This run uses the IHP SG13G2 PDK with a modified .lib file. The gates' delay, capacitance and power values were changed, so the results differ from those of the original IHP SG13G2. The other PDK files (.lef, .gds, wire RC) are unchanged.

`src/rtl/mem_image_loader_pkg.sv`:
```
// Shared types for the memory image loader: FSM state encoding and the
// 64-bit write beat presented on the instruction/data memory load ports.
package mem_image_loader_pkg;

  typedef enum logic [2:0] {
    S_IDLE      = 3'd0,
    S_LOAD_INST = 3'd1,
    S_LOAD_DATA = 3'd2,
    S_FLUSH     = 3'd3,
    S_RUN       = 3'd4
  } loader_state_t;

  localparam int BEAT_BYTES  = 8;
  localparam int BEAT_ADDR_W = 16;

  typedef struct packed {
    logic [BEAT_ADDR_W-1:0] addr;
    logic [31:0]            data1;
    logic [31:0]            data2;
  } beat_t;

endpackage

```
`src/rtl/mem_image_loader_word_pair_packer.sv`:
```
// Pairs 32-bit words into 64-bit beats, pads an odd final word with zero,
// generates beat byte addresses and flags beats that fall beyond the memory.
module word_pair_packer
  import mem_image_loader_pkg::*;
#(
  parameter int ADDR_W    = 9,
  parameter int MEM_BYTES = 512
) (
  input  logic        clk,
  input  logic        reset,
  input  logic        clear,
  input  logic        accept,
  input  logic [31:0] data,
  input  logic        last,
  output logic        fire,
  output logic        ovf,
  output beat_t       beat
);

  // One extra bit so an out-of-range beat address is representable.
  localparam int NA_W = ADDR_W + 1;
  localparam logic [NA_W-1:0] LAST_ADDR = NA_W'(MEM_BYTES - BEAT_BYTES);

  logic              half;
  logic [31:0]       first;
  logic [NA_W-1:0]   next_addr;

  assign fire = accept && (half || last);
  assign ovf  = fire && (next_addr > LAST_ADDR);

  always_comb begin
    beat.addr  = BEAT_ADDR_W'(next_addr);
    beat.data1 = half ? first : data;
    beat.data2 = half ? data : 32'h0;
  end

  // Once overflowed, next_addr stops advancing so it can never wrap back in range.
  always_ff @(posedge clk) begin
    if (reset || clear) begin
      half      <= 1'b0;
      first     <= '0;
      next_addr <= '0;
    end else if (accept) begin
      if (last) begin
        half      <= 1'b0;
        next_addr <= '0;
      end else if (!half) begin
        half  <= 1'b1;
        first <= data;
      end else begin
        half <= 1'b0;
        if (!ovf) next_addr <= next_addr + NA_W'(BEAT_BYTES);
      end
    end
  end

endmodule

```
`src/rtl/mem_image_loader.sv`:
```
// Host-side image loader: packs a word stream into 64-bit load beats, then
// flushes and releases the core. Optional checksum via MEM_LOADER_CHECKSUM_EN.
module mem_image_loader
  import mem_image_loader_pkg::*;
#(
  parameter int ADDR_W       = 9,
  parameter int MEM_BYTES    = 512,
  parameter int FLUSH_CYCLES = 2
) (
  input  logic              clk,
  input  logic              reset,
  input  logic              start,
  input  logic              halt_req,
  input  logic              s_valid,
  output logic              s_ready,
  input  logic [31:0]       s_data,
  input  logic              s_last,
  output logic              enable_load_ex_mem,
  output logic              enable_half,
  output logic [ADDR_W-1:0] InstExMemAddress,
  output logic [31:0]       InstExMemData1,
  output logic [31:0]       InstExMemData2,
  output logic [ADDR_W-1:0] DataExMemAddress,
  output logic [31:0]       DataExMemData1,
  output logic [31:0]       DataExMemData2,
  output logic              busy,
  output logic              done,
  output logic              overflow_err,
  output logic [2:0]        fsm_state
`ifdef MEM_LOADER_CHECKSUM_EN
  ,
  output logic [31:0]       checksum
`endif
);

  localparam int CNT_W = (FLUSH_CYCLES > 1) ? $clog2(FLUSH_CYCLES) : 1;

  loader_state_t    state;
  logic [CNT_W-1:0] flush_cnt;
  logic             loading, accept, restart, fire, ovf;
  beat_t            beat;
  logic             unused_addr_hi;

  // Handshake: a word transfers on a rising edge where s_valid && s_ready;
  // s_ready is high for every cycle of LOAD_INST/LOAD_DATA and never stalls.
  assign loading            = (state == S_LOAD_INST) || (state == S_LOAD_DATA);
  assign s_ready            = loading;
  assign accept             = s_valid && loading;
  assign restart            = start && ((state == S_IDLE) || (state == S_RUN));
  assign enable_load_ex_mem = loading || (state == S_FLUSH);
  assign busy               = enable_load_ex_mem;
  assign enable_half        = (state == S_RUN) ? halt_req : (state == S_IDLE);
  assign fsm_state          = state;
  assign unused_addr_hi     = ^beat.addr[BEAT_ADDR_W-1:ADDR_W];

  word_pair_packer #(
    .ADDR_W    (ADDR_W),
    .MEM_BYTES (MEM_BYTES)
  ) u_packer (
    .clk    (clk),
    .reset  (reset),
    .clear  (restart),
    .accept (accept),
    .data   (s_data),
    .last   (s_last),
    .fire   (fire),
    .ovf    (ovf),
    .beat   (beat)
  );

  always_ff @(posedge clk) begin
    if (reset) begin
      state            <= S_IDLE;
      flush_cnt        <= '0;
      done             <= 1'b0;
      overflow_err     <= 1'b0;
      InstExMemAddress <= '0;
      InstExMemData1   <= '0;
      InstExMemData2   <= '0;
      DataExMemAddress <= '0;
      DataExMemData1   <= '0;
      DataExMemData2   <= '0;
    end else begin
      done <= 1'b0;
      case (state)
        S_IDLE, S_RUN: begin
          if (start) begin
            state            <= S_LOAD_INST;
            overflow_err     <= 1'b0;
            InstExMemAddress <= '0;
            InstExMemData1   <= '0;
            InstExMemData2   <= '0;
            DataExMemAddress <= '0;
            DataExMemData1   <= '0;
            DataExMemData2   <= '0;
          end
        end
        S_LOAD_INST, S_LOAD_DATA: begin
          if (fire) begin
            if (ovf) begin
              overflow_err <= 1'b1;
            end else if (state == S_LOAD_INST) begin
              InstExMemAddress <= beat.addr[ADDR_W-1:0];
              InstExMemData1   <= beat.data1;
              InstExMemData2   <= beat.data2;
            end else begin
              DataExMemAddress <= beat.addr[ADDR_W-1:0];
              DataExMemData1   <= beat.data1;
              DataExMemData2   <= beat.data2;
            end
          end
          if (accept && s_last) begin
            flush_cnt <= '0;
            state     <= (state == S_LOAD_INST) ? S_LOAD_DATA : S_FLUSH;
          end
        end
        S_FLUSH: begin
          if (flush_cnt == CNT_W'(FLUSH_CYCLES - 1)) begin
            state <= S_RUN;
            done  <= 1'b1;
          end else begin
            flush_cnt <= flush_cnt + CNT_W'(1);
          end
        end
        default: state <= S_IDLE;
      endcase
    end
  end

`ifdef MEM_LOADER_CHECKSUM_EN
  always_ff @(posedge clk) begin
    if (reset || restart) checksum <= '0;
    else if (accept)      checksum <= checksum + s_data;
  end
`endif

endmodule

```
`config.mk`:
```
export PLATFORM = ihp-sg13g2
export DESIGN_NAME = mem_image_loader
export DESIGN_NICKNAME = d
export VERILOG_FILES = /design/src/rtl/mem_image_loader_pkg.sv /design/src/rtl/mem_image_loader_word_pair_packer.sv /design/src/rtl/mem_image_loader.sv
export SDC_FILE = /design/constraint.sdc
export NUM_CORES = 1
export LEC_CHECK = 0
export BUFFER_PORTS_ARGS = -buffer_cell sg13g2_buf_2
export CORE_ASPECT_RATIO = 2
export CORE_UTILIZATION = 40
export CTS_CLUSTER_DIAMETER = 30
export DETAILED_ROUTE_END_ITERATION = 16
export GPL_TIMING_DRIVEN = 0
export LIB_FILES = /design/modified/sg13g2_stdcell_typ_1p20V_25C.lib
export PLACE_DENSITY_LB_ADDON = 0.3
export SETUP_SLACK_MARGIN = 0.15
export SLEW_MARGIN = 20
export SYNTH_ARGS = -nofsm -noshare
export SYNTH_HDL_FRONTEND = slang
export SYNTH_SLANG_ARGS = --single-unit
```
`constraint.sdc`:
```
create_clock -name clk -period 1.8 [get_ports clk]
set_input_delay 0.45 -clock clk [delete_from_list [all_inputs] [get_ports clk]]
set_output_delay 0.45 -clock clk [all_outputs]
set_load 0.01 [all_outputs]
```
`ihp-sg13g2_excerpts/config.mk`:
```
# From ihp-sg13g2/config.mk (excerpt)
# A value set with ?= is a default, which the design's own settings replace.
export DONT_USE_CELLS += \
sg13g2_lgcp_1 \
sg13g2_sighold \
sg13g2_slgcp_1 \
sg13g2_dfrbp_2
export CORE_MARGIN ?= 17.5
export PLACE_DENSITY ?= 0.65
export MIN_ROUTING_LAYER    ?= Metal2
export MAX_ROUTING_LAYER    ?= Metal5
```
`ihp-sg13g2_excerpts/tech.lef`:
```
# From ihp-sg13g2/lef/sg13g2_tech.lef (excerpt)
LAYER Metal2
  TYPE ROUTING ;
  DIRECTION VERTICAL ;
  PITCH 0.48 ;
  WIDTH 0.20 ;
END Metal2
LAYER Metal3
  TYPE ROUTING ;
  DIRECTION HORIZONTAL ;
  PITCH 0.42 ;
  WIDTH 0.20 ;
END Metal3
LAYER Metal4
  TYPE ROUTING ;
  DIRECTION VERTICAL ;
  PITCH 0.48 ;
  WIDTH 0.20 ;
END Metal4
LAYER Metal5
  TYPE ROUTING ;
  DIRECTION HORIZONTAL ;
  PITCH 0.42 ;
  WIDTH 0.20 ;
END Metal5
# From ihp-sg13g2/lef/sg13g2_stdcell.lef (excerpt)
SITE CoreSite
  CLASS CORE ;
  SIZE 0.48 BY 3.78 ;
END CoreSite
```
`ihp-sg13g2_excerpts/setRC.tcl`:
```
# From ihp-sg13g2/setRC.tcl (excerpt)
# kohm/um and pF/um, for estimates until the routed wires are extracted.
set_layer_rc -layer Metal2 -resistance 2.53519E-03 -capacitance 1.69121E-04
set_layer_rc -layer Metal3 -resistance 1.54329E-03 -capacitance 1.82832E-04
set_layer_rc -layer Metal4 -resistance 6.31424E-04 -capacitance 1.66454E-04
set_layer_rc -layer Metal5 -resistance 6.84051E-04 -capacitance 8.57431E-05
set_wire_rc -signal -resistance 2.07259E-03 -capacitance 1.73072E-04
set_wire_rc -clock -resistance 2.48603E-03 -capacitance 1.44812E-04
```
`ihp-sg13g2_excerpts/modified/cells.lib`:
```
/* modified .lib (not the original values) */
/* Excerpt of the modified library that the flow read. It holds, for a selection of cell families,
   the type with the most instances after synthesis (run 1). It also covers part of the worst setup
   path after layout (run 1). Some of that path's arcs have their delay table, with only the index
   points near the path's slews and loads. The other tables are samples, cut to their first index
   points. Other cells, attributes and tables are omitted. */
/* /design/modified/sg13g2_stdcell_typ_1p20V_25C.lib (modified) */
library (sg13g2_stdcell_typ_1p20V_25C) {
  delay_model : table_lookup;
  capacitive_load_unit (1,pf);
  leakage_power_unit : "1pW";
  time_unit : "1ns";
  voltage_unit : "1V";
  input_threshold_pct_fall : 50;
  input_threshold_pct_rise : 50;
  nom_voltage : 1.2;
  output_threshold_pct_fall : 50;
  output_threshold_pct_rise : 50;
  slew_lower_threshold_pct_fall : 20;
  slew_lower_threshold_pct_rise : 20;
  slew_upper_threshold_pct_fall : 80;
  slew_upper_threshold_pct_rise : 80;
  power_lut_template (POWER_7x7ds1) {
    variable_1 : input_transition_time;
    variable_2 : total_output_net_capacitance;
  }
  lu_table_template (TIMING_DELAY_7x7ds1) {
    variable_1 : input_net_transition;
    variable_2 : total_output_net_capacitance;
  }
  power_lut_template (passive_POWER_7x1ds1) {
    variable_1 : input_transition_time;
  }
  cell (sg13g2_a21oi_1) {
    area : 9.072;
    cell_leakage_power : 66.3967;
    pin (Y) {
      direction : "output";
      function : "!((A1*A2)+B1)";
      timing () {
        related_pin : "A1";
        timing_sense : negative_unate;
        timing_type : combinational;
        cell_rise (TIMING_DELAY_7x7ds1) {
          index_1 ("0.0186, 0.0966");
          index_2 ("0.001, 0.0234");
          values ( \
            "0.0408119, 0.155472", \
            "0.0632036, 0.183711" \
          );
        }
      }
    }
    pin (A1) {
      direction : "input";
      capacitance : 0.00289336;
    }
    pin (A2) {
      direction : "input";
      capacitance : 0.00292751;
    }
    pin (B1) {
      direction : "input";
      capacitance : 0.00276316;
    }
  }
  cell (sg13g2_and2_1) {
    area : 9.072;
    pin (X) {
      direction : "output";
      function : "(A*B)";
      timing () {
        related_pin : "B";
        timing_sense : positive_unate;
        timing_type : combinational;
        cell_rise (TIMING_DELAY_7x7ds1) {
          index_1 ("0.174, 0.3294");
          index_2 ("0.001, 0.0234");
          values ( \
            "0.129003, 0.203375", \
            "0.160927, 0.237949" \
          );
        }
      }
    }
    pin (A) {
      direction : "input";
      capacitance : 0.00322905;
    }
    pin (B) {
      direction : "input";
      capacitance : 0.00322087;
    }
  }
  cell (sg13g2_and3_1) {
    area : 12.7008;
    cell_leakage_power : 146.662;
    pin (X) {
      direction : "output";
      function : "(A*B*C)";
    }
    pin (A) {
      direction : "input";
      capacitance : 0.00322036;
    }
    pin (B) {
      direction : "input";
      capacitance : 0.0031933;
    }
    pin (C) {
      direction : "input";
      capacitance : 0.00320355;
    }
  }
  cell (sg13g2_buf_1) {
    area : 7.2576;
    cell_leakage_power : 103.698;
    pin (X) {
      direction : "output";
      function : "A";
    }
    pin (A) {
      direction : "input";
      capacitance : 0.00276134;
    }
  }
  cell (sg13g2_buf_2) {
    area : 9.072;
    pin (X) {
      direction : "output";
      function : "A";
      timing () {
        related_pin : "A";
        timing_sense : positive_unate;
        timing_type : combinational;
        cell_fall (TIMING_DELAY_7x7ds1) {
          index_1 ("0.0186, 0.0966");
          index_2 ("0.001, 0.0468");
          values ( \
            "0.0433439, 0.0870233", \
            "0.0691034, 0.113706" \
          );
        }
      }
    }
    pin (A) {
      direction : "input";
      capacitance : 0.0031955;
    }
  }
  cell (sg13g2_dfrbpq_1) {
    area : 48.9888;
    cell_leakage_power : 525.831;
    pin (Q) {
      direction : "output";
      function : "IQ";
    }
    pin (CLK) {
      direction : "input";
      capacitance : 0.00382216;
      internal_power () {
        rise_power (passive_POWER_7x1ds1) {
          index_1 ("0.0186, 0.0966");
          values ( \
            "0.00773276, 0.00746235" \
          );
        }
      }
    }
    pin (D) {
      direction : "input";
      capacitance : 0.00195908;
    }
    pin (RESET_B) {
      direction : "input";
      capacitance : 0.00701959;
    }
    ff (IQ,IQN) {
      clear : "RESET_B'";
      clocked_on : "CLK";
      next_state : "D";
    }
  }
  cell (sg13g2_dfrbpq_2) {
    area : 50.8032;
    pin (Q) {
      direction : "output";
      function : "IQ";
      timing () {
        related_pin : "CLK";
        timing_sense : non_unate;
        timing_type : rising_edge;
        cell_fall (TIMING_DELAY_7x7ds1) {
          index_1 ("0.0186, 0.0966, 0.174");
          index_2 ("0.001, 0.0468, 0.078");
          values ( \
            "0.200155, 0.275003, 0.317074", \
            "0.245248, 0.320009, 0.362125", \
            "0.275626, 0.350381, 0.392502" \
          );
        }
      }
    }
    pin (CLK) {
      direction : "input";
      capacitance : 0.0038351;
    }
    pin (D) {
      direction : "input";
      capacitance : 0.00196413;
    }
    pin (RESET_B) {
      direction : "input";
      capacitance : 0.00708039;
    }
    ff (IQ,IQN) {
      clear : "RESET_B'";
      clocked_on : "CLK";
      next_state : "D";
    }
  }
  cell (sg13g2_inv_1) {
    area : 5.4432;
    cell_leakage_power : 39.692;
    pin (Y) {
      direction : "output";
      function : "!(A)";
      timing () {
        related_pin : "A";
        timing_sense : negative_unate;
        timing_type : combinational;
        cell_rise (TIMING_DELAY_7x7ds1) {
          index_1 ("0.0186, 0.0966");
          index_2 ("0.001, 0.0234");
          values ( \
            "0.0259115, 0.10697", \
            "0.0501901, 0.160498" \
          );
        }
      }
    }
    pin (A) {
      direction : "input";
      capacitance : 0.00352696;
    }
  }
  cell (sg13g2_mux2_1) {
    area : 18.144;
    cell_leakage_power : 169.974;
    pin (X) {
      direction : "output";
      function : "(!S*A0)+(S*A1)";
      timing () {
        related_pin : "A0";
        timing_sense : positive_unate;
        timing_type : combinational;
        cell_rise (TIMING_DELAY_7x7ds1) {
          index_1 ("0.0186, 0.0966, 0.174");
          index_2 ("0.001, 0.0234, 0.039");
          values ( \
            "0.0629876, 0.119291, 0.154682", \
            "0.0913016, 0.14787, 0.183338", \
            "0.110569, 0.16785, 0.203431" \
          );
        }
      }
      internal_power () {
        related_pin : "S";
        rise_power (POWER_7x7ds1) {
          index_1 ("0.0186, 0.0966, 0.174");
          index_2 ("0.001, 0.0234");
          values ( \
            "0.00535529, 0.00557985", \
            "0.0053014, 0.00551457", \
            "0.005283, 0.00545439" \
          );
        }
      }
    }
    pin (A0) {
      direction : "input";
      capacitance : 0.00280836;
    }
    pin (A1) {
      direction : "input";
      capacitance : 0.00291346;
    }
    pin (S) {
      direction : "input";
      capacitance : 0.00510081;
    }
  }
  cell (sg13g2_nand2_1) {
    area : 7.2576;
    cell_leakage_power : 47.1224;
    pin (Y) {
      direction : "output";
      function : "!(A*B)";
      timing () {
        related_pin : "A";
        timing_sense : negative_unate;
        timing_type : combinational;
        cell_rise (TIMING_DELAY_7x7ds1) {
          index_1 ("0.0186, 0.0966");
          index_2 ("0.001, 0.0234, 0.039");
          values ( \
            "0.020219, 0.0773057, 0.115785", \
            "0.038898, 0.115267, 0.155119" \
          );
        }
      }
    }
    pin (A) {
      direction : "input";
      capacitance : 0.00352083;
    }
    pin (B) {
      direction : "input";
      capacitance : 0.00363331;
    }
  }
  cell (sg13g2_nor2_2) {
    area : 10.8864;
    pin (Y) {
      direction : "output";
      function : "!(A+B)";
      timing () {
        related_pin : "A";
        timing_sense : negative_unate;
        timing_type : combinational;
        cell_rise (TIMING_DELAY_7x7ds1) {
          index_1 ("0.0186, 0.0966, 0.174");
          index_2 ("0.0234, 0.039, 0.0648");
          values ( \
            "0.0902726, 0.128826, 0.192305", \
            "0.116363, 0.155593, 0.219432", \
            "0.136621, 0.178139, 0.243248" \
          );
        }
      }
    }
    pin (A) {
      direction : "input";
      capacitance : 0.00597742;
    }
    pin (B) {
      direction : "input";
      capacitance : 0.00577245;
    }
  }
  cell (sg13g2_nor2b_1) {
    area : 9.072;
    cell_leakage_power : 119.837;
    pin (Y) {
      direction : "output";
      function : "!(A+!B_N)";
      internal_power () {
        related_pin : "B_N";
        rise_power (POWER_7x7ds1) {
          index_1 ("0.0186, 0.0966");
          index_2 ("0.001, 0.0234, 0.039");
          values ( \
            "0.0026195, 0.00271992, 0.00271275", \
            "0.00255969, 0.00268822, 0.00274447" \
          );
        }
      }
    }
    pin (A) {
      direction : "input";
      capacitance : 0.00301118;
    }
    pin (B_N) {
      direction : "input";
      capacitance : 0.00233391;
    }
  }
  cell (sg13g2_o21ai_1) {
    area : 9.072;
    cell_leakage_power : 78.5168;
    pin (Y) {
      direction : "output";
      function : "!((A1+A2)*B1)";
      timing () {
        related_pin : "A2";
        timing_sense : negative_unate;
        timing_type : combinational;
        cell_fall (TIMING_DELAY_7x7ds1) {
          index_1 ("0.0966, 0.174");
          index_2 ("0.001, 0.0234, 0.039");
          values ( \
            "0.0462985, 0.124868, 0.17298", \
            "0.0557008, 0.146262, 0.196655" \
          );
        }
      }
    }
    pin (A1) {
      direction : "input";
      capacitance : 0.00418072;
    }
    pin (A2) {
      direction : "input";
      capacitance : 0.00414234;
    }
    pin (B1) {
      direction : "input";
      capacitance : 0.00397994;
    }
  }
  cell (sg13g2_or3_1) {
    area : 12.7008;
    cell_leakage_power : 87.7846;
    pin (X) {
      direction : "output";
      function : "(A+B+C)";
      timing () {
        related_pin : "A";
        timing_sense : positive_unate;
        timing_type : combinational;
        cell_rise (TIMING_DELAY_7x7ds1) {
          index_1 ("0.0186, 0.0966, 0.174");
          index_2 ("0.001, 0.0234, 0.039");
          values ( \
            "0.0445439, 0.0912159, 0.121376", \
            "0.072755, 0.119699, 0.149831", \
            "0.0919349, 0.139633, 0.169739" \
          );
        }
      }
    }
    pin (A) {
      direction : "input";
      capacitance : 0.00381352;
    }
    pin (B) {
      direction : "input";
      capacitance : 0.00371562;
    }
    pin (C) {
      direction : "input";
      capacitance : 0.00353253;
    }
  }
  cell (sg13g2_tiehi) {
    area : 7.2576;
    cell_leakage_power : 45.2916;
    pin (L_HI) {
      direction : "output";
      function : "1";
    }
  }
  cell (sg13g2_xnor2_1) {
    area : 14.5152;
    cell_leakage_power : 128.546;
    pin (Y) {
      direction : "output";
      function : "!(A^B)";
      timing () {
        related_pin : "A";
        timing_sense : non_unate;
        timing_type : combinational;
        cell_rise (TIMING_DELAY_7x7ds1) {
          index_1 ("0.0186, 0.0966");
          index_2 ("0.001, 0.0234");
          values ( \
            "0.0538521, 0.184551", \
            "0.0811184, 0.216397" \
          );
        }
      }
    }
    pin (A) {
      direction : "input";
      capacitance : 0.00826403;
    }
    pin (B) {
      direction : "input";
      capacitance : 0.00747982;
    }
  }
}
```
The following results are with the modified .lib, not the original.
**Word-level counts from Yosys, hierarchy flattened**

Cells that the tools add are included.

- Add/subtract/negate cells: 2
- Order comparisons: 1
- Equality and inequality tests: 13
- Multiplexer cells: 47
- Bitwise gates (word level): 2
- Reduce and logical (&&, ||, !) cells: 24

Operators by type and width:

| kind | count |
|---|---|
| 2-to-1 mux 32 bit | 15 |
| case mux 32 bit (2 select lines) | 4 |
| 2-to-1 mux 9 bit | 7 |
| case mux 9 bit (2 select lines) | 2 |
| 2-to-1 mux 10 bit | 3 |
| != test 2 bit, second input constant | 7 |
| adder 10 x 4 -> 10 bit, second input constant | 1 |
| greater-than comparator 10 x 9 -> 1 bit, second input constant | 1 |
| 2-to-1 mux 1 bit | 10 |
| AND reduction 5 bit | 2 |
| 2-to-1 mux 3 bit | 3 |
| case mux 3 bit (3 select lines) | 1 |
| equality test 3 x 2 -> 1 bit, second input constant | 2 |
| AND reduction 3 bit | 2 |
| nonzero test 2 bit | 3 |
| OR reduction 2 bit | 3 |
| logical AND 1 bit | 5 |
| logical OR 1 bit | 5 |
| != test 2 x 1 -> 1 bit, second input constant | 2 |
| case mux 1 bit (2 select lines) | 2 |
| AND reduction 2 bit | 2 |
| AND reduction 4 bit | 1 |
| equality test 3 x 1 -> 1 bit, second input constant | 1 |
| equality test 3 bit, second input constant | 1 |
| 3 further kinds | 4 |

- Flip-flop bits (word level): 195
- Output and inout port bits: 155
- Logic and storage cells: 102

**Longest topological paths before layout**

Gate-level depths: netlist (run 1).

- Word-level depth: 8
- Depth in mapped cells: 9
- Depth with buffers taken out: 4

**Modules after synthesis**

A second synthesis (run 1) with hierarchy kept.

- Cell total of the unflattened synthesis: 940
- Area total of the unflattened synthesis: 16,804.9 µm²

Modules (own cells, without submodules):

| module | times used | cells an instance | area an instance (µm²) | sequential area each (µm²) |
|---|---|---|---|---|
| mem_image_loader | 1 | 672 | 12,602.7 | 7,446.3 |
| word_pair_packer | 1 | 268 | 4,202.2 | 1,959.6 |

**Least setup slack after synthesis (run 1)**

Ideal clock, no wire load.

- Path kind: input to register
- Start point: input s_valid
- End point: register InstExMemAddress[3]
- Arrival: 1.199 ns
- Required time: 1.660 ns
- Path slack: 0.461 ns
- Stages: 7
- Buffers on the path: 3
- Path through: nor2b_1 -> nand4_1 -> buf_1 -> a21o_1 -> buf_1 -> buf_1 -> mux2_1

- Word-level cells in the longest chain between the ends: 5
- Elaborated cells between the ends (all ways): 6

Ends and longest elaborated chain:

| element | line | RTL |
|---|---|---|
| start, declared | mem_image_loader.sv:14 | `input logic s_valid,` |
| logical AND 1 bit (*) | mem_image_loader.sv:48 | `assign accept = s_valid && loading;` |
| logical AND 1 bit (*) | mem_image_loader_word_pair_packer.sv:28 | `assign fire = accept && (half \|\| last);` |
| logical AND 1 bit | mem_image_loader_word_pair_packer.sv:29 | `assign ovf = fire && (next_addr > LAST_ADDR);` |
| != test 2 bit (no line) | n/a |  |
| AND reduction 5 bit (no line) (*) | n/a |  |
| end signal, assigned | mem_image_loader.sv:103 | `InstExMemAddress <= beat.addr[ADDR_W-1:0];` |
| end, declared | mem_image_loader.sv:20 | `output logic [ADDR_W-1:0] InstExMemAddress,` |

Mark *: on every way between the ends. The rest lies on a longest branch, timed or not.
A chain may end at the register's enable or synchronous reset.

**Worst setup path in the final report (run 1)**

- Start point: register state[0] (netlist: fsm_state[0])
- End point: register DataExMemData1[24]

- Word-level cells in the longest chain between the ends: 7
- Elaborated cells between the ends (all ways): 17

Ends and longest elaborated chain:

| element | line | RTL |
|---|---|---|
| start, declared | mem_image_loader.sv:38 | `loader_state_t state;` |
| start signal, assigned | mem_image_loader.sv:114 | `state <= (state == S_LOAD_INST) ? S_LOAD_DATA : S_FLUSH;` |
| equality test 3 x 1 -> 1 bit or equality test 3 x 2 -> 1 bit (tied branches) | mem_image_loader.sv:46, mem_image_loader.sv:85, mem_image_loader.sv:102 |  |
| logical OR 1 bit | mem_image_loader.sv:46 | `assign loading = (state == S_LOAD_INST) \|\| (state == S_LOAD_DATA);` |
| logical AND 1 bit | mem_image_loader.sv:48 |  |
| logical AND 1 bit | mem_image_loader_word_pair_packer.sv:28 |  |
| logical AND 1 bit | mem_image_loader_word_pair_packer.sv:29 |  |
| != test 2 bit (no line) | n/a |  |
| AND reduction 5 bit (no line) | n/a |  |
| end signal, assigned | mem_image_loader.sv:108 | `DataExMemData1 <= beat.data1;` |
| end, declared | mem_image_loader.sv:24 | `output logic [31:0] DataExMemData1,` |

Parallel ways exist; a longest one is shown, timed or not.

**Cells and area after synthesis (run 1), for the excerpt's cell types**

Cells by type:

| cell | count | area (µm²) |
|---|---|---|
| dfrbpq_1 | 186 | 9,111.9 |
| nor2b_1 | 140 | 1,270.1 |
| mux2_1 | 134 | 2,431.3 |
| a21oi_1 | 83 | 753.0 |
| buf_1 | 80 | 580.6 |
| nand2_1 | 72 | 522.5 |
| o21ai_1 | 44 | 399.2 |
| and3_1 | 35 | 444.5 |
| inv_1 | 10 | 54.4 |
| buf_2 | 7 | 63.5 |
| and2_1 | 5 | 45.4 |
| xnor2_1 | 1 | 14.5 |
| or3_1 | 1 | 12.7 |
| nor2_2 | 1 | 10.9 |
| tiehi | 1 | 7.3 |
| other types (17) | 121 | 1,266.5 |
| all cells | 921 | 16,988.2 |

**Worst setup path after layout (run 1), arc by arc**

Loads are pin plus wire capacitance. Wire resistance can move a delay away from a plain table lookup.

- Path kind: register to register
- Launch clock arrival: 0.2087 ns

Arcs:

| cell | pins | edge in and out | input wire delay (ns) | slew at the input (ns) | output load (pF) | arc delay (ns) | arrival at the output (ns) |
|---|---|---|---|---|---|---|---|
| dfrbpq_2 | CLK -> Q | rise -> fall | 0.0000 | 0.0169 | 0.0322 | 0.2498 | 0.4585 |
| buf_2 | A -> X | fall -> fall | 0.0005 | 0.0742 | 0.0127 | 0.0730 | 0.5320 |
| buf_1 | A -> X | fall -> fall | 0.0002 | 0.0235 | 0.0414 | 0.1063 | 0.6384 |
| nor2_2 | A -> Y | fall -> rise | 0.0002 | 0.0944 | 0.0469 | 0.1742 | 0.8129 |
| and2_1 | B -> X | rise -> rise | 0.0004 | 0.1750 | 0.0090 | 0.1557 | 0.9690 |
| buf_1 | A -> X | rise -> rise | 0.0001 | 0.0534 | 0.0189 | 0.0832 | 1.0523 |
| buf_1 | A -> X | rise -> rise | 0.0000 | 0.0602 | 0.0471 | 0.1415 | 1.1939 |
| buf_1 | A -> X | rise -> rise | 0.0006 | 0.1396 | 0.0293 | 0.1257 | 1.3202 |
| buf_1 | A -> X | rise -> rise | 0.0001 | 0.0892 | 0.0524 | 0.1601 | 1.4805 |
| o21ai_1 | A2 -> Y | rise -> fall | 0.0005 | 0.1548 | 0.0074 | 0.0785 | 1.5595 |
| a21oi_1 | A1 -> Y | fall -> rise | 0.0001 | 0.0555 | 0.0027 | 0.0604 | 1.6199 |

- Arrival: 1.6199 ns
- Required time: 1.8580 ns
- Path slack: 0.2380 ns

The following results are with the modified .lib, not the original.
==> flow_metrics.py, run 1 <==
metrics = {
    "critical_path": {
        "slowest_delay_ns": 0.25,
        "cpMostUsedCell": "buf_1",
        "cp-start-kind": "register",
        "crit_slowest_cell": "dfrbpq_2",
        "cp.arrival_ns": 1.62,
        "cp_cell_sequence": "buf_2, buf_1, nor2_2, and2_1, buf_1, buf_1, buf_1, buf_1, o21ai_1, a21oi_1",
        "path_buf_inv": 6,
        "required_ns": 1.86,
        "path_class": "register to register",
        "critPathMaxFanout": 8,
        "cpLargestDelayFamily": "buffers and inverters",
        "worst_setup_path_end_kind": "register",
    },
    "grt": {
        "grt_pass1_wl_um": 61910,
        "grtUsageTotal_pct": 9.595,
        "grt_max_degree": 17,
        "grt_overflow_total": 0,
        "antenna_found_initial": 0,
        "grt_pass1_vias": 8048,
    },
    "clock_tree": {
        "cts_tree": "done",
        "cts_hold_buf": 0,
        "clock_sinks": 186,
        "cts_buffer_depth": 3,
        "cts_inserted_buffers": 49,
        "h-tree-depth": 5,
        "clk_latency_ns": 0.21,
        "clock-root-buffer": "buf_16",
        "clk_pin_slew_worst_paths_ns": 0.02,
    },
    "run": {
        "maxCapViolCount": 0,
    },
    "logic_synthesis": {
        "synth_cell_types": 32,
        "yosys-top-cells-count": "dfrbpq_1, nor2b_1, mux2_1, a21oi_1, buf_1",
        "yosysSeqAreaShare_pct": 53.64,
        "syn_area_sq_um": 16990,
        "synth_seq_cells": 186,
        "yosys.area.top_type": "dfrbpq_1",
        "yosysTopAreaCellShare_pct": 53.64,
        "synth_top_flop_cell": "dfrbpq_1",
        "synthTopCellsByArea": "dfrbpq_1, mux2_1, nor2b_1",
        "postSynthAreaPerCell_sq_um": 18.45,
        "synthCells": 921,
        "yosys_warnings": 1,
        "synth_most_common_cell": "dfrbpq_1",
    },
    "sta": {
        "worstMarginPinSlew_ns": 0.2581,
        "hold_viol": 0,
        "timing.final.crit_period_ns": 1.562,
        "hold_ws_ns": 0.3249,
        "drv_fanout": 1,
        "max_freq_mhz": 640.2,
        "setup-tns-final_ns": 0,
        "rsz0062_at_grt": "no",
        "fin_worst_skew_ns": 0.007628,
        "final-setup-viol-count": 0,
        "period_share_pct": 86.78,
        "drv_slew": 0,
        "relSlewSlack_pct": 89.71,
    },
    "die": {
        "fp-row-count": 76,
        "coreArea_sq_um": 41780,
        "die_h_um": 326.4,
        "tap_cells": 0,
        "initial_core_util_pct": 40.66,
        "io_pins": 193,
        "fp.dieW_um": 180.7,
        "dieArea_sq_um": 59000,
    },
    "detailed_routing": {
        "wl_metal2_um": 23700,
        "vias_per_cell": 5.485,
        "num_vias": 7821,
        "firstDrtPassIters": 4,
        "metal4_length_um": 1407,
        "drt-initial-drc-count": 358,
        "ant_nets": 0,
        "drc_errors": 0,
        "wirelength_um": 42030,
        "wire_per_inst_um": 29.47,
        "route.metal3.wl_um": 16920,
    },
    "placement": {
        "dp_hpwl_um": 35040,
        "port_buffers": 185,
        "gp_congestion": 0.5293,
    },
    "final_layout": {
        "final_layout_size_suffix_gt1_share_pct": 20.41,
        "antennaDiodeCount": 0,
        "areaGrowthSynthToFinish_pct": 34.72,
        "nNetsFinal": 1460,
        "fillers": 2354,
    },
    "power": {
        "powerDensity_nw_per_um2": 407.9,
        "ir_drop_mv": 5.227,
        "leakagePower_nw": 1065,
    },
    "run_status": {
        "status": "finished with violations",
        "violations": "max-fanout violations",
    },
    "hold_path": {
        "hold_path.class": "register to register",
    },
}
[power by group]
part | switching (W) | internal [W]
registers | 0.0000283 | 0.00401
clock network | 0.00185 | 0.00270
logic | 0.000511 | 0.000238
total | 0.00239 | 0.00694
[area by class of cell]
class | count | area, sq um | area share (%)
sequential | 186 | 9114 | 39.82
multi-input combinational | 632 | 7076 | 30.92
timing repair buffer | 260 | 2253 | 9.846
clock buffer | 49 | 2223 | 9.711
tie | 192 | 1393 | 6.088
buffer | 91 | 740.3 | 3.235
inverter | 10 | 54.43 | 0.2378
clock inverter | 6 | 32.66 | 0.1427
[registers in the layout, summed over array words and instances (netlist names), 3 cells and up]
register / count
InstExMemData1: 32
DataExMemData1: 32
fsm_state: 3
u_packer.next_addr: 7
DataExMemAddress: 6
DataExMemData2: 32
InstExMemAddress: 6
InstExMemData2: 32
u_packer.first: 32
[per-stage QoR]
stage	util, %	cells	cell area [sq um]	setup WS (ns)	total power, W
finish	54.78	1426	22890	0.2380	0.009335
global route	54.78	1426	22890	0.1729	0.009633
CTS	54.75	1426	22880	0.1555	0.009384
detailed placement	49.26	1370	20580	0.04049	0.004797
global placement	47.98	1296	20050	0.08946	0.004736
floorplan	-	1111	18370	0.4606	0.004498
[worst min-delay path, stage by stage, from the launching register on]
cell and delay [ns]:
dfrbpq_1 0.20, nand2_1 0.03, a21oi_1 0.05
[metal layers]
layer / track usage, % / share of wire (%) / vias up
Metal2: 26.04 / 56 / 3558
Metal1: - / - / 4101
Metal4: 0.2189 / 3.3 / 0
Metal5: 0 / 0 / -
Metal3: 13.57 / 40 / 162
[path summary, 6_finish.rpt]
check	start	cells past startpoint	to	slack [ns]
setup / recovery	fsm_state[0]	10	DataExMemData1[24]	0.24
hold / removal	u_packer.first[21]	2	u_packer.first[21]	0.32
setup reg to reg	fsm_state[0]	10	DataExMemData1[24]	0.24
hold reg to reg	u_packer.first[21]	2	u_packer.first[21]	0.32
[cells in the final DEF (no fill, tap or decap), types with 2 or more instances in the layout]
cell type and count:
buf_2 201, tiehi 186, dfrbpq_1 185, buf_1 145, nor2b_1 140, mux2_1 134
a21oi_1 83, nand2_1 70, buf_16 49, nand3_1 45, o21ai_1 44, and3_1 35
and2_2 30, inv_1 16, nand2b_1 8, nor3_1 8, nor2_1 7, tielo 6
buf_8 5, and2_1 5, nand4_1 5, nand3b_1 3, nand2_2 2, a21o_1 2
and4_1 2
[repair_timing]
item | in CTS | in global routing
setup buffers | 1 | 0
endpoints found under the hold margin | 0 | 0
pin swaps | 1 | 0
gates resized for setup | 7 | 5
endpoints found under the setup margin | 81 | 86
[kinds of logic after synthesis]
kind of cell | after synthesis | synth area share, %
xor+xnor | 2 | 0.1709
mux | 134 | 14.31
compound gates | 130 | 7.017
simple gates | 366 | 20.11
flops | 186 | 53.64
other cells | 2 | 0.08544
buf+inv | 101 | 4.667
No activity file was read; power rests on OpenSTA's default activity.
==> run 2: changes to the inputs <==
==> constraint.sdc (replaced) <==
create_clock -name clk -period 1.8 [get_ports clk]
set_input_delay 0.18 -clock clk [delete_from_list [all_inputs] [get_ports clk]]
set_output_delay 0.18 -clock clk [all_outputs]
set_load 0.01 [all_outputs]
The following results are with the modified .lib, not the original.
==> run 2 against run 1 <==
Net effect: the flow still finishes with violations (max-fanout violations); via count shrank 0.31%; combinational power is essentially flat; fmax grew 0.67%; total power is essentially flat; worst setup slack gained 0.010 ns; utilization is essentially flat; global-route usage is the same; hold slack lost 0.19 ns; first-iteration DRC count grew 0.84%; non-clock buffer count is the same; final cell count is the same; critical endpoint unchanged; largest power group unchanged; highest routed layer is now Metal5.
==> flow_metrics.py, run 2 (same netlist as run 1, synthesis figures left out) <==
metrics = {
    "detailed_routing": {
        "wl_metal2_um": 22780,
        "drc_errors": 0,
        "firstDrtPassIters": 4,
        "ant_nets": 0,
        "wire_per_inst_um": 29.44,
        "drt-initial-drc-count": 361,
        "route.metal3.wl_um": 16880,
        "vias_per_cell": 5.468,
        "num_vias": 7797,
        "metal4_length_um": 2265,
        "wirelength_um": 41980,
    },
    "final_layout": {
        "final_layout_size_suffix_gt1_share_pct": 20.34,
        "fillers": 2355,
        "layout_commonest_cell": "buf_2",
        "antennaDiodeCount": 0,
        "final_area_sq_um": 22890,
        "final_cell_mix": "buf_2, tiehi, dfrbpq_1",
        "nNetsFinal": 1460,
        "areaGrowthSynthToFinish_pct": 34.71,
    },
    "sta": {
        "worstMarginPinSlew_ns": 0.3004,
        "hold_viol": 0,
        "fin_worst_skew_ns": 0.008030,
        "setup-tns-final_ns": 0,
        "period_share_pct": 86.20,
        "timing.final.crit_period_ns": 1.552,
        "max_freq_mhz": 644.5,
        "rsz0062_at_grt": "no",
        "final-setup-viol-count": 0,
        "drv_slew": 0,
        "hold_ws_ns": 0.1382,
        "drv_fanout": 1,
        "relSlewSlack_pct": 88.02,
    },
    "critical_path": {
        "slowest_delay_ns": 0.25,
        "cp_cell_sequence": "buf_2, buf_1, nor2_2, and2_1, buf_1, buf_1, buf_1, buf_1, o21ai_1, a21oi_1",
        "worst_setup_path_end_kind": "register",
        "cpMostUsedCell": "buf_1",
        "required_ns": 1.86,
        "cp-start-kind": "register",
        "crit_slowest_cell": "dfrbpq_2",
        "critPathMaxFanout": 8,
        "cpLargestDelayFamily": "buffers and inverters",
        "path_buf_inv": 6,
        "path_class": "register to register",
        "cp.arrival_ns": 1.61,
    },
    "die": {
        "fp-row-count": 76,
        "io_pins": 193,
        "coreArea_sq_um": 41780,
        "die_h_um": 326.4,
        "initial_core_util_pct": 40.66,
        "tap_cells": 0,
        "dieArea_sq_um": 59000,
        "fp.dieW_um": 180.7,
    },
    "power": {
        "ir_drop_mv": 5.211,
        "leakagePower_nw": 1065,
        "powerDensity_nw_per_um2": 407.8,
        "finalPower_w": 0.009332,
    },
    "clock_tree": {
        "clock_sinks": 186,
        "cts_hold_buf": 0,
        "h-tree-depth": 5,
        "clk_pin_slew_worst_paths_ns": 0.02,
        "cts_tree": "done",
        "cts_buffer_depth": 3,
        "clk_latency_ns": 0.22,
        "cts_inserted_buffers": 49,
        "clock-root-buffer": "buf_16",
    },
    "run": {
        "maxCapViolCount": 0,
    },
    "grt": {
        "grt_pass1_wl_um": 61910,
        "grt_pass1_vias": 8048,
        "grt_max_degree": 17,
        "grt_overflow_total": 0,
        "antenna_found_initial": 0,
        "grtUsageTotal_pct": 9.595,
    },
    "hold_path": {
        "hold_path.class": "primary input to register",
    },
    "placement": {
        "dp_hpwl_um": 35040,
        "placed_area_sq_um": 20580,
        "port_buffers": 185,
        "gp_congestion": 0.5293,
    },
    "run_status": {
        "status": "finished with violations",
        "violations": "max-fanout violations",
    },
}
[run 2: cell count changes in the layout (fill, tap and decap cells not counted)]
cell / delta
buf_1: +1
buf_2: -1
[run 2: worst paths after layout]
kind                            slack (ns)                  to  cells past startpoint                from
worst min register to register        0.33  u_packer.first[21]                      2  u_packer.first[21]
worst max-delay path                  0.25  DataExMemData1[24]                     10        fsm_state[0]
worst min-delay path                  0.14   u_packer.first[7]                      3           s_data[7]
worst max register to register        0.25  DataExMemData1[24]                     10        fsm_state[0]
[run 2: worst reg2reg max path, delay by kind of cell, from the launching register on]
family,cells,stage delay (ns)
compound gates,2,0.14
buf+inv,6,0.68
flops,1,0.25
simple gates,2,0.33
[run 2: layout make-up]
class	count	area, sq um	area share, %
plain buffers	91	740.3	3.235
clock buffers	49	2223	9.712
clock inverters	6	32.66	0.1427
inverters	10	54.43	0.2379
multi-input cells	632	7076	30.92
flip-flops and latches	186	9114	39.82
tie cells	192	1393	6.089
repair buffers	260	2252	9.839
[run 2: where the power goes]
part | internal (W) | switching (W)
Clock | 0.00270 | 0.00185
Sequential | 0.00401 | 0.0000282
Combinational | 0.000238 | 0.000510
[run 2: timing repair]
item | in CTS | in global routing
setup buffers | 1 | 0
resized for setup | 7 | 4
pin swaps | 1 | 0
gates cloned | 0 | 0
endpoints found under the setup margin | 81 | 85
[run 2: routing by layer]
metal | part of all wire [%] | up-vias | GRT usage, %
Metal1 | - | 4103 | -
Metal2 | 54 | 3503 | 26.04
Metal3 | 40 | 188 | 13.57
Metal4 | 5.4 | 3 | 0.2189
Metal5 | 0.13 | - | 0
[run 2: through the flow]
stage / worst slack, ns / instances / util (%)
after floorplan: 0.5382 / 1111 / -
after global placement: 0.1575 / 1296 / 47.98
after detailed placement: 0.08086 / 1370 / 49.26
after CTS: 0.1555 / 1426 / 54.75
after global routing: 0.1729 / 1426 / 54.77
final: 0.2484 / 1426 / 54.77
==> run 3: changes to the inputs <==
- CORE_MARGIN: not set -> 24
- MAX_ROUTING_LAYER: not set -> Metal4
The following results are with the modified .lib, not the original.
==> run 3 against run 2 <==
Net effect: critical endpoint is now DataExMemData1[23]; utilization barely moved; first-iteration DRC count grew 5.8%; global-route usage is 2.7 points higher; critical path type unchanged; non-clock buffer count stayed put; sequential share of layout area about the same; the run still ends with max-fanout violations unresolved; combinational power is 1% higher.
==> flow_metrics.py, run 3 (same netlist as run 1, synthesis figures left out) <==
metrics = {
    "run_status": {
        "status": "finished with violations",
        "violations": "max-fanout violations",
    },
    "die": {
        "fp.dieW_um": 193.7,
        "io_pins": 193,
        "tap_cells": 0,
        "coreArea_sq_um": 41780,
        "die_h_um": 339.4,
        "initial_core_util_pct": 40.66,
        "dieArea_sq_um": 65760,
        "fp-row-count": 76,
    },
    "sta": {
        "drv_slew": 0,
        "relSlewSlack_pct": 88.17,
        "timing.final.crit_period_ns": 1.544,
        "worstMarginPinSlew_ns": 0.2966,
        "final-setup-viol-count": 0,
        "max_freq_mhz": 647.7,
        "worst_slack_ns": 0.2561,
        "fin_worst_skew_ns": 0.009553,
        "period_share_pct": 85.77,
        "rsz0062_at_grt": "no",
        "setup-tns-final_ns": 0,
        "hold_viol": 0,
        "drv_fanout": 1,
    },
    "final_layout": {
        "nNetsFinal": 1460,
        "antennaDiodeCount": 0,
        "final_cell_mix": "buf_2, tiehi, dfrbpq_1",
        "layout_commonest_cell": "buf_2",
        "fin_util_pct": 54.78,
        "fillers": 2326,
        "areaGrowthSynthToFinish_pct": 34.72,
        "final_layout_size_suffix_gt1_share_pct": 20.41,
    },
    "clock_tree": {
        "clk_latency_ns": 0.22,
        "h-tree-depth": 5,
        "cts_inserted_buffers": 49,
        "cts_buffer_depth": 3,
        "clock-root-buffer": "buf_16",
        "clock_sinks": 186,
        "clk_pin_slew_worst_paths_ns": 0.02,
        "cts_tree": "done",
        "cts_hold_buf": 0,
    },
    "grt": {
        "grt_max_degree": 17,
        "grt_pass1_wl_um": 63100,
        "grt_pass1_vias": 8005,
        "grt_overflow_total": 0,
        "antenna_found_initial": 0,
        "grtUsageTotal_pct": 12.28,
    },
    "critical_path": {
        "crit_slowest_cell": "dfrbpq_2",
        "cpMostUsedCell": "buf_1",
        "critPathLaunch": "fsm_state[0]",
        "slowest_delay_ns": 0.24,
        "cp-start-kind": "register",
        "reg2reg_from": "fsm_state[0]",
        "cp_cell_sequence": "buf_2, buf_1, nor2_1, and4_1, buf_1, buf_1, buf_1, buf_1, o21ai_1, a21oi_1",
        "reg2reg_setup_slack_ns": 0.26,
        "worst_setup_path_end_kind": "register",
        "cp.arrival_ns": 1.60,
        "required_ns": 1.86,
        "critPathMaxFanout": 8,
        "path_class": "register to register",
    },
    "power": {
        "powerDensity_nw_per_um2": 408.8,
        "ir_drop_mv": 11.12,
        "leakagePower_nw": 1074,
        "finalPower_w": 0.009357,
    },
    "placement": {
        "dp_slack_ns": 0.08228,
        "port_buffers": 185,
        "dp_hpwl_um": 36440,
        "gp_congestion": 0.6355,
    },
    "detailed_routing": {
        "vias_per_cell": 5.515,
        "wire_per_inst_um": 30.71,
        "drt-initial-drc-count": 382,
        "drc_errors": 0,
        "firstDrtPassIters": 4,
        "num_vias": 7865,
        "wirelength_um": 43790,
        "ant_nets": 0,
    },
    "hold_path": {
        "hold_start": "s_data[18]",
        "hold_path.class": "primary input to register",
    },
    "run": {
        "maxCapViolCount": 0,
    },
}
==> run 3: cell count changes in the layout (fill, tap and decap cells not counted) <==
cell,delta
buf_2,+1
buf_1,-1
==> run 3: cell type report <==
class | instances | area [sq um] | share of cell area [%]
sequential | 186 | 9114 | 39.82
buffer | 91 | 740.3 | 3.235
clock inverter | 6 | 32.66 | 0.1427
clock buffer | 49 | 2223 | 9.711
timing repair buffer | 260 | 2253 | 9.846
tie | 192 | 1393 | 6.088
multi-input combinational | 632 | 7076 | 30.92
inverter | 10 | 54.43 | 0.2378
==> run 3: what timing repair did <==
item | in CTS | in global routing
pin swaps | 1 | 0
endpoints found under the setup margin | 69 | 86
setup buffers | 1 | 0
resized for setup | 7 | 5
==> run 3: path summary, 6_finish.rpt <==
kind | endpoint | cells after the start
max | DataExMemData1[23] | 10
min | u_packer.first[18] | 3
max reg2reg | DataExMemData1[23] | 10
min reg2reg | u_packer.first[21] | 2
==> run 3: worst max-delay path, delay by kind of cell, from the launching register on <==
family / cells / cell delay [ns]
compound gates: 2 / 0.15
simple gates: 2 / 0.31
buf+inv: 6 / 0.68
flops: 1 / 0.24
==> run 3: power breakdown <==
group | switching (W) | total [W] | internal (W)
Clock | 0.00186 | 0.00457 | 0.00270
Sequential | 0.0000272 | 0.00403 | 0.00401
Combinational | 0.000520 | 0.000759 | 0.000239
==> run 3: layer usage <==
metal	vias to the layer above	global-route usage (%)	routed length (um)
Metal1	4090	-	-
Metal4	0	0.3633	1616
Metal2	3574	23.66	24210
Metal3	201	12.72	17970
Metal5	-	-	0
==> run 3: stage by stage <==
| stage | instances | hold slack [ns] | cell area, sq um |
|---|---|---|---|
| 2_1_floorplan | 1111 | 0.2834 | 18370 |
| 3_3_place_gp | 1296 | 0.3203 | 20050 |
| 3_5_place_dp | 1370 | 0.3210 | 20580 |
| 4_1_cts | 1426 | 0.09584 | 22880 |
| 5_1_grt | 1426 | 0.1001 | 22890 |
| 6_report | 1426 | 0.1347 | 22890 |
